--- config.mk ---
export PLATFORM = asap7
export DESIGN_NAME = rect_fill_fsm_flat
export DESIGN_NICKNAME = d
export VERILOG_FILES = /design/src/rtl/lab_pkg.sv /design/src/rtl/rect_fill_fsm_if.sv /design/src/rtl/xy_scan_counter.sv /design/src/rtl/rect_fill_fsm.sv /design/src/flat_wrapper.sv
export SDC_FILE = /design/constraint.sdc
export NUM_CORES = 1
export LEC_CHECK = 0
export BUFFER_PORTS_ARGS = -buffer_cell BUFx2_ASAP7_75t_R
export CAP_MARGIN = 10
export CORE_UTILIZATION = 61
export CORNER = BC
export CTS_BUF_LIST = BUFx4_ASAP7_75t_R
export DETAILED_ROUTE_END_ITERATION = 10
export PLACE_DENSITY = 0.86
export SYNTH_ARGS = -nofsm -noshare
export SYNTH_HDL_FRONTEND = slang
export SYNTH_SLANG_ARGS = --single-unit
export TNS_END_PERCENT = 100
--- constraint.sdc ---
# times in ps, capacitances in fF
create_clock -name clk -period 550 [get_ports clk]
set_input_delay 27.5 -clock clk [delete_from_list [all_inputs] [get_ports clk]]
set_output_delay 27.5 -clock clk [all_outputs]
set_load 2 [all_outputs]
--- src/rtl/lab_pkg.sv ---
// Shared types and screen defaults for the rectangle fill controller.
// Optional feature macro used by the block: RECT_FILL_ABORT_EN.
package lab_pkg;

   localparam int unsigned SCREEN_W_DEF = 160;
   localparam int unsigned SCREEN_H_DEF = 120;

   typedef enum logic [1:0] {IDLE, LOAD, DRAW, DONE} e_fill_state;

   typedef enum logic [1:0] {
      MODE_SOLID = 2'd0,
      MODE_COL   = 2'd1,
      MODE_ROW   = 2'd2
   } fill_mode_e;

endpackage

--- src/rtl/rect_fill_fsm_if.sv ---
// Request and plot bus between the lab top level, the fill controller and the VGA adapter.
// RECT_FILL_ABORT_EN adds the abort request line.
interface rect_fill_fsm_if #(
   parameter int unsigned X_W      = 8,
   parameter int unsigned Y_W      = 7,
   parameter int unsigned COLOUR_W = 3
) ();
   logic                start;
   logic [X_W-1:0]      x0;
   logic [Y_W-1:0]      y0;
   logic [X_W:0]        w;
   logic [Y_W:0]        h;
   logic [COLOUR_W-1:0] colour;
   logic [1:0]          mode;
`ifdef RECT_FILL_ABORT_EN
   logic                abort;
`endif
   logic                busy;
   logic                done;
   logic [X_W-1:0]      vga_x;
   logic [Y_W-1:0]      vga_y;
   logic [COLOUR_W-1:0] vga_colour;
   logic                vga_plot;

   modport master (
`ifdef RECT_FILL_ABORT_EN
      output abort,
`endif
      output start, x0, y0, w, h, colour, mode,
      input  busy, done, vga_x, vga_y, vga_colour, vga_plot
   );

   modport slave (
`ifdef RECT_FILL_ABORT_EN
      input  abort,
`endif
      input  start, x0, y0, w, h, colour, mode,
      output busy, done, vga_x, vga_y, vga_colour, vga_plot
   );
endinterface

--- src/rtl/xy_scan_counter.sv ---
// Row-major x/y scan counter over an inclusive window [x_start..x_end] x [y_start..y_end].
// Unaffected by RECT_FILL_ABORT_EN.
module xy_scan_counter #(
   parameter int unsigned X_W = 8,
   parameter int unsigned Y_W = 7
) (
   input  logic           clk,
   input  logic           rst,
   input  logic           load,
   input  logic           en,
   input  logic [X_W-1:0] x_start,
   input  logic [Y_W-1:0] y_start,
   input  logic [X_W-1:0] x_end,
   input  logic [Y_W-1:0] y_end,
   output logic [X_W-1:0] x_cnt,
   output logic [Y_W-1:0] y_cnt,
   output logic           last
);

   assign last = (x_cnt == x_end) && (y_cnt == y_end);

   // Counters freeze on the final pixel so y never steps past y_end.
   always_ff @(posedge clk) begin
      if (rst) begin
         x_cnt <= '0;
         y_cnt <= '0;
      end else if (load) begin
         x_cnt <= x_start;
         y_cnt <= y_start;
      end else if (en && !last) begin
         if (x_cnt == x_end) begin
            x_cnt <= x_start;
            y_cnt <= y_cnt + Y_W'(1);
         end else begin
            x_cnt <= x_cnt + X_W'(1);
         end
      end
   end

endmodule

--- src/rtl/rect_fill_fsm.sv ---
// Clipped rectangle fill controller driving the VGA adapter plot port, one pixel per clock.
// Define RECT_FILL_ABORT_EN to add an abort input that ends a fill early.
module rect_fill_fsm
   import lab_pkg::*;
#(
   parameter int unsigned SCREEN_W = SCREEN_W_DEF,
   parameter int unsigned SCREEN_H = SCREEN_H_DEF,
   parameter int unsigned X_W      = 8,
   parameter int unsigned Y_W      = 7,
   parameter int unsigned COLOUR_W = 3
) (
   input  logic          clk,
   input  logic          rst,
   rect_fill_fsm_if.slave bus
);

   localparam int unsigned XE_W = X_W + 2;
   localparam int unsigned YE_W = Y_W + 2;

   e_fill_state         state, state_nxt;
   logic [X_W-1:0]      x0_q;
   logic [Y_W-1:0]      y0_q;
   logic [X_W:0]        w_q;
   logic [Y_W:0]        h_q;
   logic [COLOUR_W-1:0] colour_q;
   logic [1:0]          mode_q;

   logic [XE_W-1:0]     x_sum;
   logic [YE_W-1:0]     y_sum;
   logic [X_W-1:0]      x_end;
   logic [Y_W-1:0]      y_end;
   logic                empty;
   logic [X_W-1:0]      x_cnt;
   logic [Y_W-1:0]      y_cnt;
   logic                last;
   logic [COLOUR_W-1:0] pix_colour;

   always_ff @(posedge clk) begin
      if (rst) state <= IDLE;
      else     state <= state_nxt;
   end

   // Request capture; the request lines are ignored once a fill is accepted.
   always_ff @(posedge clk) begin
      if (rst) begin
         x0_q     <= '0;
         y0_q     <= '0;
         w_q      <= '0;
         h_q      <= '0;
         colour_q <= '0;
         mode_q   <= '0;
      end else if (state == IDLE && bus.start) begin
         x0_q     <= bus.x0;
         y0_q     <= bus.y0;
         w_q      <= bus.w;
         h_q      <= bus.h;
         colour_q <= bus.colour;
         mode_q   <= bus.mode;
      end
   end

   // Two extra bits keep x0+w-1 from wrapping before it is clipped to the screen.
   assign x_sum = XE_W'(x0_q) + XE_W'(w_q) - XE_W'(1);
   assign y_sum = YE_W'(y0_q) + YE_W'(h_q) - YE_W'(1);
   assign x_end = (x_sum > XE_W'(SCREEN_W - 1)) ? X_W'(SCREEN_W - 1) : X_W'(x_sum);
   assign y_end = (y_sum > YE_W'(SCREEN_H - 1)) ? Y_W'(SCREEN_H - 1) : Y_W'(y_sum);

   assign empty = (w_q == '0) || (h_q == '0) ||
                  ((X_W+1)'(x0_q) >= (X_W+1)'(SCREEN_W)) ||
                  ((Y_W+1)'(y0_q) >= (Y_W+1)'(SCREEN_H));

   xy_scan_counter #(.X_W(X_W), .Y_W(Y_W)) u_scan (
      .clk     (clk),
      .rst     (rst),
      .load    (state == LOAD),
      .en      (state == DRAW),
      .x_start (x0_q),
      .y_start (y0_q),
      .x_end   (x_end),
      .y_end   (y_end),
      .x_cnt   (x_cnt),
      .y_cnt   (y_cnt),
      .last    (last)
   );

   // Undefined mode 3 falls back to the solid colour.
   always_comb begin
      pix_colour = colour_q;
      case (mode_q)
         MODE_COL: pix_colour = x_cnt[COLOUR_W-1:0];
         MODE_ROW: pix_colour = y_cnt[COLOUR_W-1:0];
         default:  pix_colour = colour_q;
      endcase
   end

   always_comb begin
      state_nxt      = state;
      bus.busy       = 1'b0;
      bus.done       = 1'b0;
      bus.vga_plot   = 1'b0;
      bus.vga_x      = '0;
      bus.vga_y      = '0;
      bus.vga_colour = '0;
      case (state)
         IDLE: begin
            if (bus.start) state_nxt = LOAD;
         end
         LOAD: begin
            bus.busy  = 1'b1;
            state_nxt = empty ? DONE : DRAW;
`ifdef RECT_FILL_ABORT_EN
            if (bus.abort) state_nxt = DONE;
`endif
         end
         DRAW: begin
            bus.busy       = 1'b1;
            bus.vga_plot   = 1'b1;
            bus.vga_x      = x_cnt;
            bus.vga_y      = y_cnt;
            bus.vga_colour = pix_colour;
            if (last) state_nxt = DONE;
`ifdef RECT_FILL_ABORT_EN
            if (bus.abort) state_nxt = DONE;
`endif
         end
         DONE: begin
            bus.done = 1'b1;
            if (!bus.start) state_nxt = IDLE;
         end
         default: state_nxt = IDLE;
      endcase
   end

endmodule

--- src/flat_wrapper.sv ---
// flat-port wrapper written by rule: the top's interface ports become plain ports
module rect_fill_fsm_flat import lab_pkg::*;
#(
   parameter int unsigned SCREEN_W = SCREEN_W_DEF,
   parameter int unsigned SCREEN_H = SCREEN_H_DEF,
   parameter int unsigned X_W      = 8,
   parameter int unsigned Y_W      = 7,
   parameter int unsigned COLOUR_W = 3
)
  (clk, rst, bus_start, bus_x0, bus_y0, bus_w, bus_h, bus_colour, bus_mode, bus_busy, bus_done, bus_vga_x, bus_vga_y, bus_vga_colour, bus_vga_plot);
  rect_fill_fsm_if #(.X_W(X_W), .Y_W(Y_W), .COLOUR_W(COLOUR_W)) bus_i ();
  input  logic clk;
  input  logic rst;
  input wire logic [$bits(bus_i.start)-1:0] bus_start;
  input wire logic [$bits(bus_i.x0)-1:0] bus_x0;
  input wire logic [$bits(bus_i.y0)-1:0] bus_y0;
  input wire logic [$bits(bus_i.w)-1:0] bus_w;
  input wire logic [$bits(bus_i.h)-1:0] bus_h;
  input wire logic [$bits(bus_i.colour)-1:0] bus_colour;
  input wire logic [$bits(bus_i.mode)-1:0] bus_mode;
  output wire logic [$bits(bus_i.busy)-1:0] bus_busy;
  output wire logic [$bits(bus_i.done)-1:0] bus_done;
  output wire logic [$bits(bus_i.vga_x)-1:0] bus_vga_x;
  output wire logic [$bits(bus_i.vga_y)-1:0] bus_vga_y;
  output wire logic [$bits(bus_i.vga_colour)-1:0] bus_vga_colour;
  output wire logic [$bits(bus_i.vga_plot)-1:0] bus_vga_plot;
  assign bus_i.start = bus_start;
  assign bus_i.x0 = bus_x0;
  assign bus_i.y0 = bus_y0;
  assign bus_i.w = bus_w;
  assign bus_i.h = bus_h;
  assign bus_i.colour = bus_colour;
  assign bus_i.mode = bus_mode;
  assign bus_busy = bus_i.busy;
  assign bus_done = bus_i.done;
  assign bus_vga_x = bus_i.vga_x;
  assign bus_vga_y = bus_i.vga_y;
  assign bus_vga_colour = bus_i.vga_colour;
  assign bus_vga_plot = bus_i.vga_plot;
  rect_fill_fsm #(.SCREEN_W(SCREEN_W), .SCREEN_H(SCREEN_H), .X_W(X_W), .Y_W(Y_W), .COLOUR_W(COLOUR_W)) u_core (.clk(clk), .rst(rst), .bus(bus_i));
endmodule
==> impl_metrics.yaml, run 1 <==
finish:
  nets: 664
  synthToLayoutAreaGrowth_pct: 10.92
  antenna_cells: 0
  drive_above_1_share: 0.4277
  design_area_um2: 74.04
  regArea_um2: 15.75
  fillers: 536
  multiInputGateArea_um2: 45.66
sta:
  setup-tns-final_ps: 0
  maxSlewHeadroom: 0.2411
  setup_violations: 0
  final_max_slew_viol_count: 0
  finClkSkew_ps: 4.846
  grt_setup_unrepaired: "false"
  fin_crit_ps: 427.7
  period_share: 0.7776
  fmax_ghz: 2.338
  worst_pin_slew_ps: 242.8
  finalHoldViolCount: 0
worst_setup_path:
  worstPathMaxFanout: 14
  ff2ff_path_depth: 12
  cp-start-kind: "register"
  crit_path_top_delay_cell: "DFFHQNx1"
  critical_path.endpoint: "u_core.u_scan.y_cnt[5]"
  setup.worst_path.start: "u_core.x0_q[3]"
  required_ps: 585
  crit_arrival_ps: 463
  worstPathCellList: "XOR2x2 -> XOR2x2 -> AO32x1 -> AO31x2 -> OA211x2 -> OR3x1 -> OR3x2 -> OR3x1 -> AND3x1 -> AO32x1 -> OR3x2 -> OAI22x1"
  max_stage_delay_ps: 66
  reg2reg_slack_ps: 122
  r2r-start: "u_core.x0_q[3]"
  criticalPathCategory: "register to register"
  r2r_end: "u_core.u_scan.y_cnt[5]"
  endpoint_kind: "register"
grt:
  top_usage_layer: "M2"
  grt_pass1_vias: 4870
  use_m3: 0.2159
  use_m4: 0.03848
  grt_max_degree: 75
  grt_overflow_total: 0
  grt_pass1_wl_mm: 2.207
  grt_util_m2: 0.2519
  grtUsageTotal: 0.1074
placement:
  portBuffers: 60
  place_congestion: 0.5898
  hpwlAfterDp_mm: 1.031
  dpl-instance-area_um2: 70.19
clock_network:
  clk_latency_ps: 48
  path_clk_slew_ps: 27
  ctsRootBufferMaster: "BUFx4"
  cts.sinks: 54
  cts.htree.levels: 2
  cts_setup_buffers: 0
  clk_path_buf_depth: 2
  cts_tree: "done"
  cts_buffers: 5
floorplan:
  rows: 38
  initial_core_util: 0.6242
  ioPinCount: 61
  die_h_um: 12.46
  core_um2: 106.9
  dieArea_um2: 155.3
  die_x_um: 12.46
logic_synthesis:
  syn_inst: 555
  yosys_warnings: 1
  synth-seq-cells: 54
  ys_seq_area_frac: 0.2359
  synthArstFlopShare: 0
  syn_area_um2: 66.75
  ys_types: 37
  syn_nets: 598
  syn_avg_cell_area_um2: 0.1203
  synthFlopType: "DFFHQNx1"
drt:
  viasPerCell: 7.513
  via_count: 5244
  wl_per_cell_um: 1.930
  drt_iter0_drc: 190
  drtAntennaViolNets: 0
  wirelength_mm: 1.347
  drc: 0
  drt_pass1_iterations: 6
outcome:
  status: "finished clean"
power_and_ir_drop:
  ir_worst_vdd_v: 0.004394
  leakagePower_nw: 47.07
  power_w: 0.0007409
  p_per_area_nw_per_um2: 10010
run:
  cap_violations: 0
worst_hold_path:
  hold_class: "input port to register"
  whs_path_depth: 2
==> worst max-delay path: cells and delay by family, from the launching register on <==
family	cells	cell delay [ps]
xor+xnor	2	61
compound gates	5	134
flops	1	66
simple gates	5	150
==> layout make-up <==
cell class                      count  area share
Sequential cell                    54      0.2127
Timing Repair Buffer               98     0.09649
Tap cell                           76     0.02993
Clock buffer                        5    0.006892
Multi-Input combinational cell    412      0.6168
Inverter                           50     0.02954
Clock inverter                      3    0.007680
==> metal layers <==
metal	vias to the layer above	wire [um]
M3	304	651
M4	24	148
M1	2091	-
M5	0	20
M7	-	0
M2	2825	527
M6	0	0
==> placed cells by master (no fill, tap or decap), types with 2 or more instances in the layout <==
cell,count
BUFx2,98
NAND2x1,61
OA211x2,54
DFFHQNx1,54
INVx1,50
AND3x1,30
OR3x1,29
AO21x1,28
NOR2x1,26
XNOR2x2,24
OA21x2,22
XOR2x2,20
AND2x2,16
AO32x1,14
OAI21x1,12
OR4x1,10
OR2x2,8
AND4x1,8
OAI22x1,6
NOR3x1,5
AOI211x1,5
BUFx4,5
OA22x2,4
AO22x1,4
AOI21x1,4
NAND3x1,3
OA31x2,3
AO31x2,3
AND5x1,3
FAx1,3
OR3x2,2
==> sequential cells by signal (all words and copies together) (netlist names) <==
name and count:
u_core.h_q 8, u_core.y0_q 7, u_core.colour_q 3, u_core.mode_q 2, u_core.u_scan.x_cnt 8, u_core.x0_q 8, u_core.w_q 9, u_core.u_scan.y_cnt 7
u_core.state 2
==> metrics by stage <==
stage	instances	utilization	hold WS, ps	setup WS (ps)
floorplan	555	-	33.60	148.9
global placement	652	0.6564	49.55	135.8
detailed placement	652	0.6564	49.20	130.8
CTS	697	0.6917	0.4232	128.3
global route	698	0.6924	0.7098	114.1
finish	698	0.6924	0.3251	122.3
==> synth_stat cells, types with 5 or more instances <==
cell type,number,share of area
NAND2x1,61,0.080
DFFHQNx1,54,0.24
OA211x2,54,0.094
INVx1,50,0.033
BUFx2,34,0.037
AND3x1,30,0.039
OR3x1,29,0.038
AO21x1,28,0.037
NOR2x1,26,0.034
XNOR2x2,24,0.058
OA21x2,22,0.034
XOR2x2,20,0.048
AND2x2,16,0.021
AO32x1,14,0.024
OAI21x1,12,0.021
OR4x1,10,0.015
AND4x1,8,0.012
OR2x2,8,0.010
OAI22x1,6,0.013
AOI211x1,5,0.013
NOR3x1,5,0.012
==> how the worst min path moves through the flow <==
stage | end | from
2_1_floorplan | u_core.state[1] | bus_start
3_3_place_gp | u_core.u_scan.y_cnt[5] | u_core.u_scan.y_cnt[5]
3_5_place_dp | u_core.u_scan.y_cnt[5] | u_core.u_scan.y_cnt[5]
4_1_cts | u_core.colour_q[0] | bus_colour[0]
5_1_grt | u_core.state[0] | rst
6_report | u_core.state[0] | rst
==> kinds of logic (layout without fill, tap and decap cells) <==
kind of cell	count (synthesis)	count (layout)	synth area share
AO/OA/AOI/OAI	161	161	0.2859
AND/OR/NAND/NOR	203	203	0.2813
adder cells (fa/ha/maj)	4	4	0.01114
buffers and inverters	89	156	0.07995
flip-flops	54	54	0.2359
XOR/XNOR	44	44	0.1057
==> power breakdown <==
part | internal [W] | switching, W | total, W
sequential | 0.000172 | 0.0000356 | 0.000208
clock | 0.0000280 | 0.0000576 | 0.0000856
combinational | 0.000234 | 0.000213 | 0.000447
==> what timing repair did <==
| action | in CTS | in global routing |
|---|---|---|
| hold endpoints to repair | 37 | 1 |
| hold buffers | 37 | 1 |
| resized for setup | 0 | 0 |
(Power assumes the default switching activity.)
==> run 2, diff against run 1 <==
--- a/config.mk
+++ b/config.mk
@@ -5,6 +5,7 @@
 export SDC_FILE = /design/constraint.sdc
 export NUM_CORES = 1
 export LEC_CHECK = 0
+export ABC_AREA = 1
 export BUFFER_PORTS_ARGS = -buffer_cell BUFx2_ASAP7_75t_R
 export CAP_MARGIN = 10
 export CORE_UTILIZATION = 61
==> constraint.sdc (replaced) <==
# times in ps, capacitances in fF
create_clock -name clk -period 420 [get_ports clk]
set_input_delay 21 -clock clk [delete_from_list [all_inputs] [get_ports clk]]
set_output_delay 21 -clock clk [all_outputs]
set_load 2 [all_outputs]
==> run 2 against run 1 <==
Effect of this change:
- first-iteration DRC count shrank 42%
- die area grew 5.1%
- utilization shrank 0.76 points
- synthesized area grew 6.1%
- hold slack gained 4.7 ps
- wire length grew 5.6%
- register-to-register slack lost 110 ps
- non-clock buffer count shrank 30
- design area grew 4.7%
- via count grew 0.82%
- global-route usage shrank 0.10 points
==> impl_metrics.yaml, run 2 <==
outcome:
  status: "finished clean"
logic_synthesis:
  yosys_warnings: 1
  synth_top_area_cell: "DFFHQNx1"
  synthArstFlopShare: 0
  synth-seq-cells: 54
  syn_inst: 616
  synth_most_common_cell: "NOR2x1"
  syn_avg_cell_area_um2: 0.1150
  ys_seq_area_frac: 0.2223
  synth_common_cells: "NOR2x1, INVx1, NAND2x1"
  ys_top_cells_by_area: "DFFHQNx1, NOR2x1, XOR2x2"
  synthFlopType: "DFFHQNx1"
  synth_top_cell_area_share: 0.2223
  syn_area_um2: 70.83
  syn_nets: 659
  ys_types: 32
finish:
  final_cell_mix: "NOR2x1, INVx1, NAND2x1"
  regArea_um2: 15.75
  nets: 711
  largest_register_ffs: 9
  final_core_util: 0.6848
  regMostFlops: "u_core.w_q"
  synthToLayoutAreaGrowth_pct: 9.407
  multiInputGateArea_um2: 49.59
  antenna_cells: 0
  final_common_cell: "NOR2x1"
  fillers: 570
  drive_above_1_share: 0.3094
sta:
  period_share: 0.9595
  worst_pin_slew_ps: 239.5
  fmax_ghz: 2.482
  final_max_slew_viol_count: 0
  finalHoldViolCount: 0
  maxSlewHeadroom: 0.2515
  fin_crit_ps: 403.0
  finClkSkew_ps: 3.825
  setup_violations: 0
drt:
  viasPerCell: 7.078
  drt_pass1_iterations: 3
  m2_length_um: 546
  drt_iter0_drc: 110
  wl_per_cell_um: 1.905
  via_count: 5287
  drc: 0
  drtAntennaViolNets: 0
  dr_wl_m4_um: 155
  wirelength_mm: 1.423
  m3_length_um: 691
worst_setup_path:
  crit_arrival_ps: 449
  endpoint_kind: "register"
  worstPathMaxFanout: 7
  required_ps: 466
  criticalPathCategory: "register to register"
  reg2reg_slack_ps: 17
  cp-start-kind: "register"
clock_network:
  cts_tree: "done"
  cts.sinks: 54
  cts.htree.levels: 2
  ctsRootBufferMaster: "BUFx4"
  clk_path_buf_depth: 2
  cts_buffers: 5
  clk_latency_ps: 47
  path_clk_slew_ps: 25
floorplan:
  ioPinCount: 61
  rows: 39
  die_h_um: 12.78
  core_um2: 113.2
  dieArea_um2: 163.2
  initial_core_util: 0.6260
  die_x_um: 12.78
grt:
  grt_pass1_wl_mm: 2.287
  grt_overflow_total: 0
  grtUsageTotal: 0.1064
  grt_max_degree: 52
  grt_pass1_vias: 4905
run:
  cap_violations: 0
worst_hold_path:
  hold_class: "input port to register"
placement:
  place_congestion: 0.5764
  hpwlAfterDp_mm: 1.151
  portBuffers: 60
==> run 2: cell types whose count changed in the layout (fill, tap and decap cells not counted), sizes merged, moves of 15 or more <==
cell / before / now
INV: 52 / 90
NAND2: 61 / 83
XOR2: 20 / 53
OA21: 22 / 6
AOI21: 4 / 19
OAI21: 12 / 31
OA211: 54 / 36
NOR2: 26 / 94
XNOR2: 24 / 5
OR4: 11 / 39
OR3: 31 / 1
BUF: 103 / 73
==> run 2: metal layers <==
layer,track usage,vias to the layer above,part of all wire
M1,-,2108,-
M6,0,0,0
M5,0.01931,0,0.020
M3,0.2142,311,0.49
M4,0.02502,35,0.11
M7,0,-,0
M2,0.2584,2833,0.38
==> run 2: what timing repair did <==
action	CTS	global route
hold endpoints to repair	1	0
setup buffers	0	2
gates resized for setup	0	1
hold buffers	1	0
setup endpoints to repair	0	15
==> run 2: stage by stage <==
stage	instances	worst slack (ps)	cell area (um2)	setup TNS, ps	hold WS [ps]
2_1_floorplan	616	19.62	70.83	0	37.64
3_3_place_gp	735	20.03	76.17	0	50.86
3_5_place_dp	735	7.759	76.17	0	50.22
4_1_cts	744	10.95	77.06	0	4.559
5_1_grt	747	-0.9434	77.49	-0.9912	4.603
6_report	747	17.03	77.49	0	5.050
==> run 2: path summary, 6_finish.rpt <==
check | to | depth (start not counted) | startpoint
min reg2reg | u_core.colour_q[2] | 2 | u_core.colour_q[2]
min | u_core.state[0] | 3 | bus_start
max | u_core.u_scan.y_cnt[5] | 21 | u_core.x0_q[1]
max reg2reg | u_core.u_scan.y_cnt[5] | 21 | u_core.x0_q[1]
==> run 2: cell type report <==
| class | count | area share |
|---|---|---|
| tap | 78 | 0.02935 |
| timing repair buffer | 68 | 0.06679 |
| inverter | 87 | 0.05024 |
| sequential | 54 | 0.2032 |
| clock buffer | 5 | 0.006585 |
| multi-input combinational | 452 | 0.6399 |
| clock inverter | 3 | 0.003951 |
==> run 2: cells by family (layout without fill, tap and decap cells) <==
kind of cell             after synthesis  count (layout)  synth area share
XOR/XNOR                              58              58            0.1328
adder cells (fa/ha/maj)                4               4           0.01050
flip-flops                            54              54            0.2223
AND/OR/NAND/NOR                      275             276            0.3726
AO/OA/AOI/OAI                        114             114            0.1822
buffers and inverters                111             163           0.07966
==> run 2: worst max-delay path: stages, from the launching register on <==
cell,delay [ps]
DFFHQNx1,49
NAND2x1,11
INVx1,12
NOR2x1,11
AO21x1,21
FAx1,23
OAI21x1,14
OAI21x1,16
XOR2x1,25
OAI21x1,15
NAND2x2,14
OAI21x1,24
NOR3x1,20
XOR2x2,29
NOR2x1,8
NAND2x1,13
NOR2x2,16
AOI21x1,23
AOI21x1,15
BUFx6f,20
NOR2x1,9
NOR2x1,9
Power of run 2 is not shown: default switching activity piles up to over one toggle a cycle in this logic, so the estimate is an artifact.
==> run 3, diff against run 2 <==
--- a/config.mk
+++ b/config.mk
@@ -13,6 +13,7 @@
 export CTS_BUF_LIST = BUFx4_ASAP7_75t_R
 export DETAILED_ROUTE_END_ITERATION = 10
 export PLACE_DENSITY = 0.86
+export RECOVER_POWER = 50
 export SYNTH_ARGS = -nofsm -noshare
 export SYNTH_HDL_FRONTEND = slang
 export SYNTH_SLANG_ARGS = --single-unit
==> run 3 against run 2 <==
Effect of this change:
- sequential share of layout area about the same
- via count about the same
- cell count unchanged
- critical endpoint is now u_core.u_scan.y_cnt[1]
- design area about the same
- count of clock-buffer cells in the layout unchanged
==> impl_metrics.yaml, run 3 (synthesis results as in run 2) <==
placement:
  place_congestion: 0.5764
  hpwlAfterDp_mm: 1.151
  portBuffers: 60
  place_ws_ps: 7.759
floorplan:
  die_h_um: 12.78
  die_x_um: 12.78
  ioPinCount: 61
  core_um2: 113.2
  initial_core_util: 0.6260
  dieArea_um2: 163.2
  rows: 39
finish:
  fillers: 571
  antenna_cells: 0
  synthToLayoutAreaGrowth_pct: 9.386
  drive_above_1_share: 0.3094
  nets: 711
  final_common_cell: "NOR2x1"
  regMostFlops: "u_core.w_q"
  largest_register_ffs: 9
  final_cell_mix: "NOR2x1, INVx1, NAND2x1"
clock_network:
  cts_buffers: 5
  clk_path_buf_depth: 2
  ctsRootBufferMaster: "BUFx4"
  cts.sinks: 54
  cts.htree.levels: 2
  cts_tree: "done"
  clk_latency_ps: 47
  path_clk_slew_ps: 24
outcome:
  status: "finished clean"
grt:
  grt_pass1_wl_mm: 2.287
  grt_overflow_total: 0
  grt_pass1_vias: 4905
  grtUsageTotal: 0.1064
  grt_max_degree: 52
sta:
  worst_pin_slew_ps: 238.9
  finalHoldViolCount: 0
  final_max_slew_viol_count: 0
  setup_ws_ps: 17.00
  fin_crit_ps: 403.0
  finClkSkew_ps: 4.203
  fmax_ghz: 2.481
  period_share: 0.9595
  maxSlewHeadroom: 0.2534
  setup_violations: 0
worst_hold_path:
  whs_path_depth: 3
  hold_class: "input port to register"
drt:
  dr.max_layer_used: "M5"
  drc: 0
  m2_length_um: 543
  dr_wl_m4_um: 159
  drtAntennaViolNets: 0
  drt_iter0_drc: 139
  m3_length_um: 691
  drt_pass1_iterations: 3
  viasPerCell: 7.079
  wirelength_mm: 1.422
  via_count: 5288
  wl_per_cell_um: 1.904
worst_setup_path:
  endpoint_kind: "register"
  required_ps: 466
  worstPathMaxFanout: 7
  criticalPathCategory: "register to register"
  crit_arrival_ps: 449
  cp-start-kind: "register"
  ff2ff_path_depth: 21
run:
  cap_violations: 0
-- run 3: layer usage --
layer	up-vias	global-route usage
M6	0	0
M5	0	0.01931
M7	-	0
M4	32	0.02502
M2	2841	0.2584
M3	307	0.2142
M1	2108	-
-- run 3: what timing repair did --
action                                  CTS  global route
hold buffers                              1             0
endpoints found under the setup margin    0            15
setup buffers                             0             2
gates resized for setup                   0             1
endpoints found under the hold margin     1             0
-- run 3: stage by stage --
step / instance area (um2) / cells / utilization / TNS (ps) / hold WS (ps)
after global routing: 77.48 / 747 / 0.6847 / -0.9912 / 4.603
after floorplan: 70.83 / 616 / - / 0 / 37.64
after global placement: 76.17 / 735 / 0.6731 / 0 / 50.86
after CTS: 77.06 / 744 / 0.6810 / 0 / 4.559
after detailed placement: 76.17 / 735 / 0.6731 / 0 / 50.22
final: 77.48 / 747 / 0.6847 / 0 / 5.056
-- run 3: worst paths after layout --
kind,slack [ps],endpoint,from
worst min register to register,56,u_core.colour_q[2],u_core.colour_q[2]
worst max-delay path,17,u_core.u_scan.y_cnt[1],u_core.x0_q[1]
worst min-delay path,5,u_core.state[0],bus_start
worst max register to register,17,u_core.u_scan.y_cnt[1],u_core.x0_q[1]
-- run 3: area by class of cell --
| cell class | count | area, um2 | area share |
|---|---|---|---|
| Clock buffer | 5 | 0.5103 | 0.006586 |
| Timing Repair Buffer | 68 | 5.161 | 0.06662 |
| Inverter | 87 | 3.893 | 0.05024 |
| Tap cell | 78 | 2.274 | 0.02936 |
| Sequential cell | 54 | 15.75 | 0.2032 |
| Multi-Input combinational cell | 452 | 49.59 | 0.6400 |
| Clock inverter | 3 | 0.3062 | 0.003952 |
-- run 3: critical path, stage by stage (launching register included) --
cell and delay [ps]:
DFFHQNx1 49, NAND2x1 11, INVx1 12, NOR2x1 11, AO21x1 21, FAx1 23, OAI21x1 14, OAI21x1 16
XOR2x1 25, OAI21x1 15, NAND2x2 14, OAI21x1 24, NOR3x1 20, XOR2x2 29, NOR2x1 8, NAND2x1 13
NOR2x2 16, AOI21x1 22, AOI21x1 15, BUFx6f 19, NOR2x1 10, NOR2x1 9
Power of run 3 is left out for the same reason.
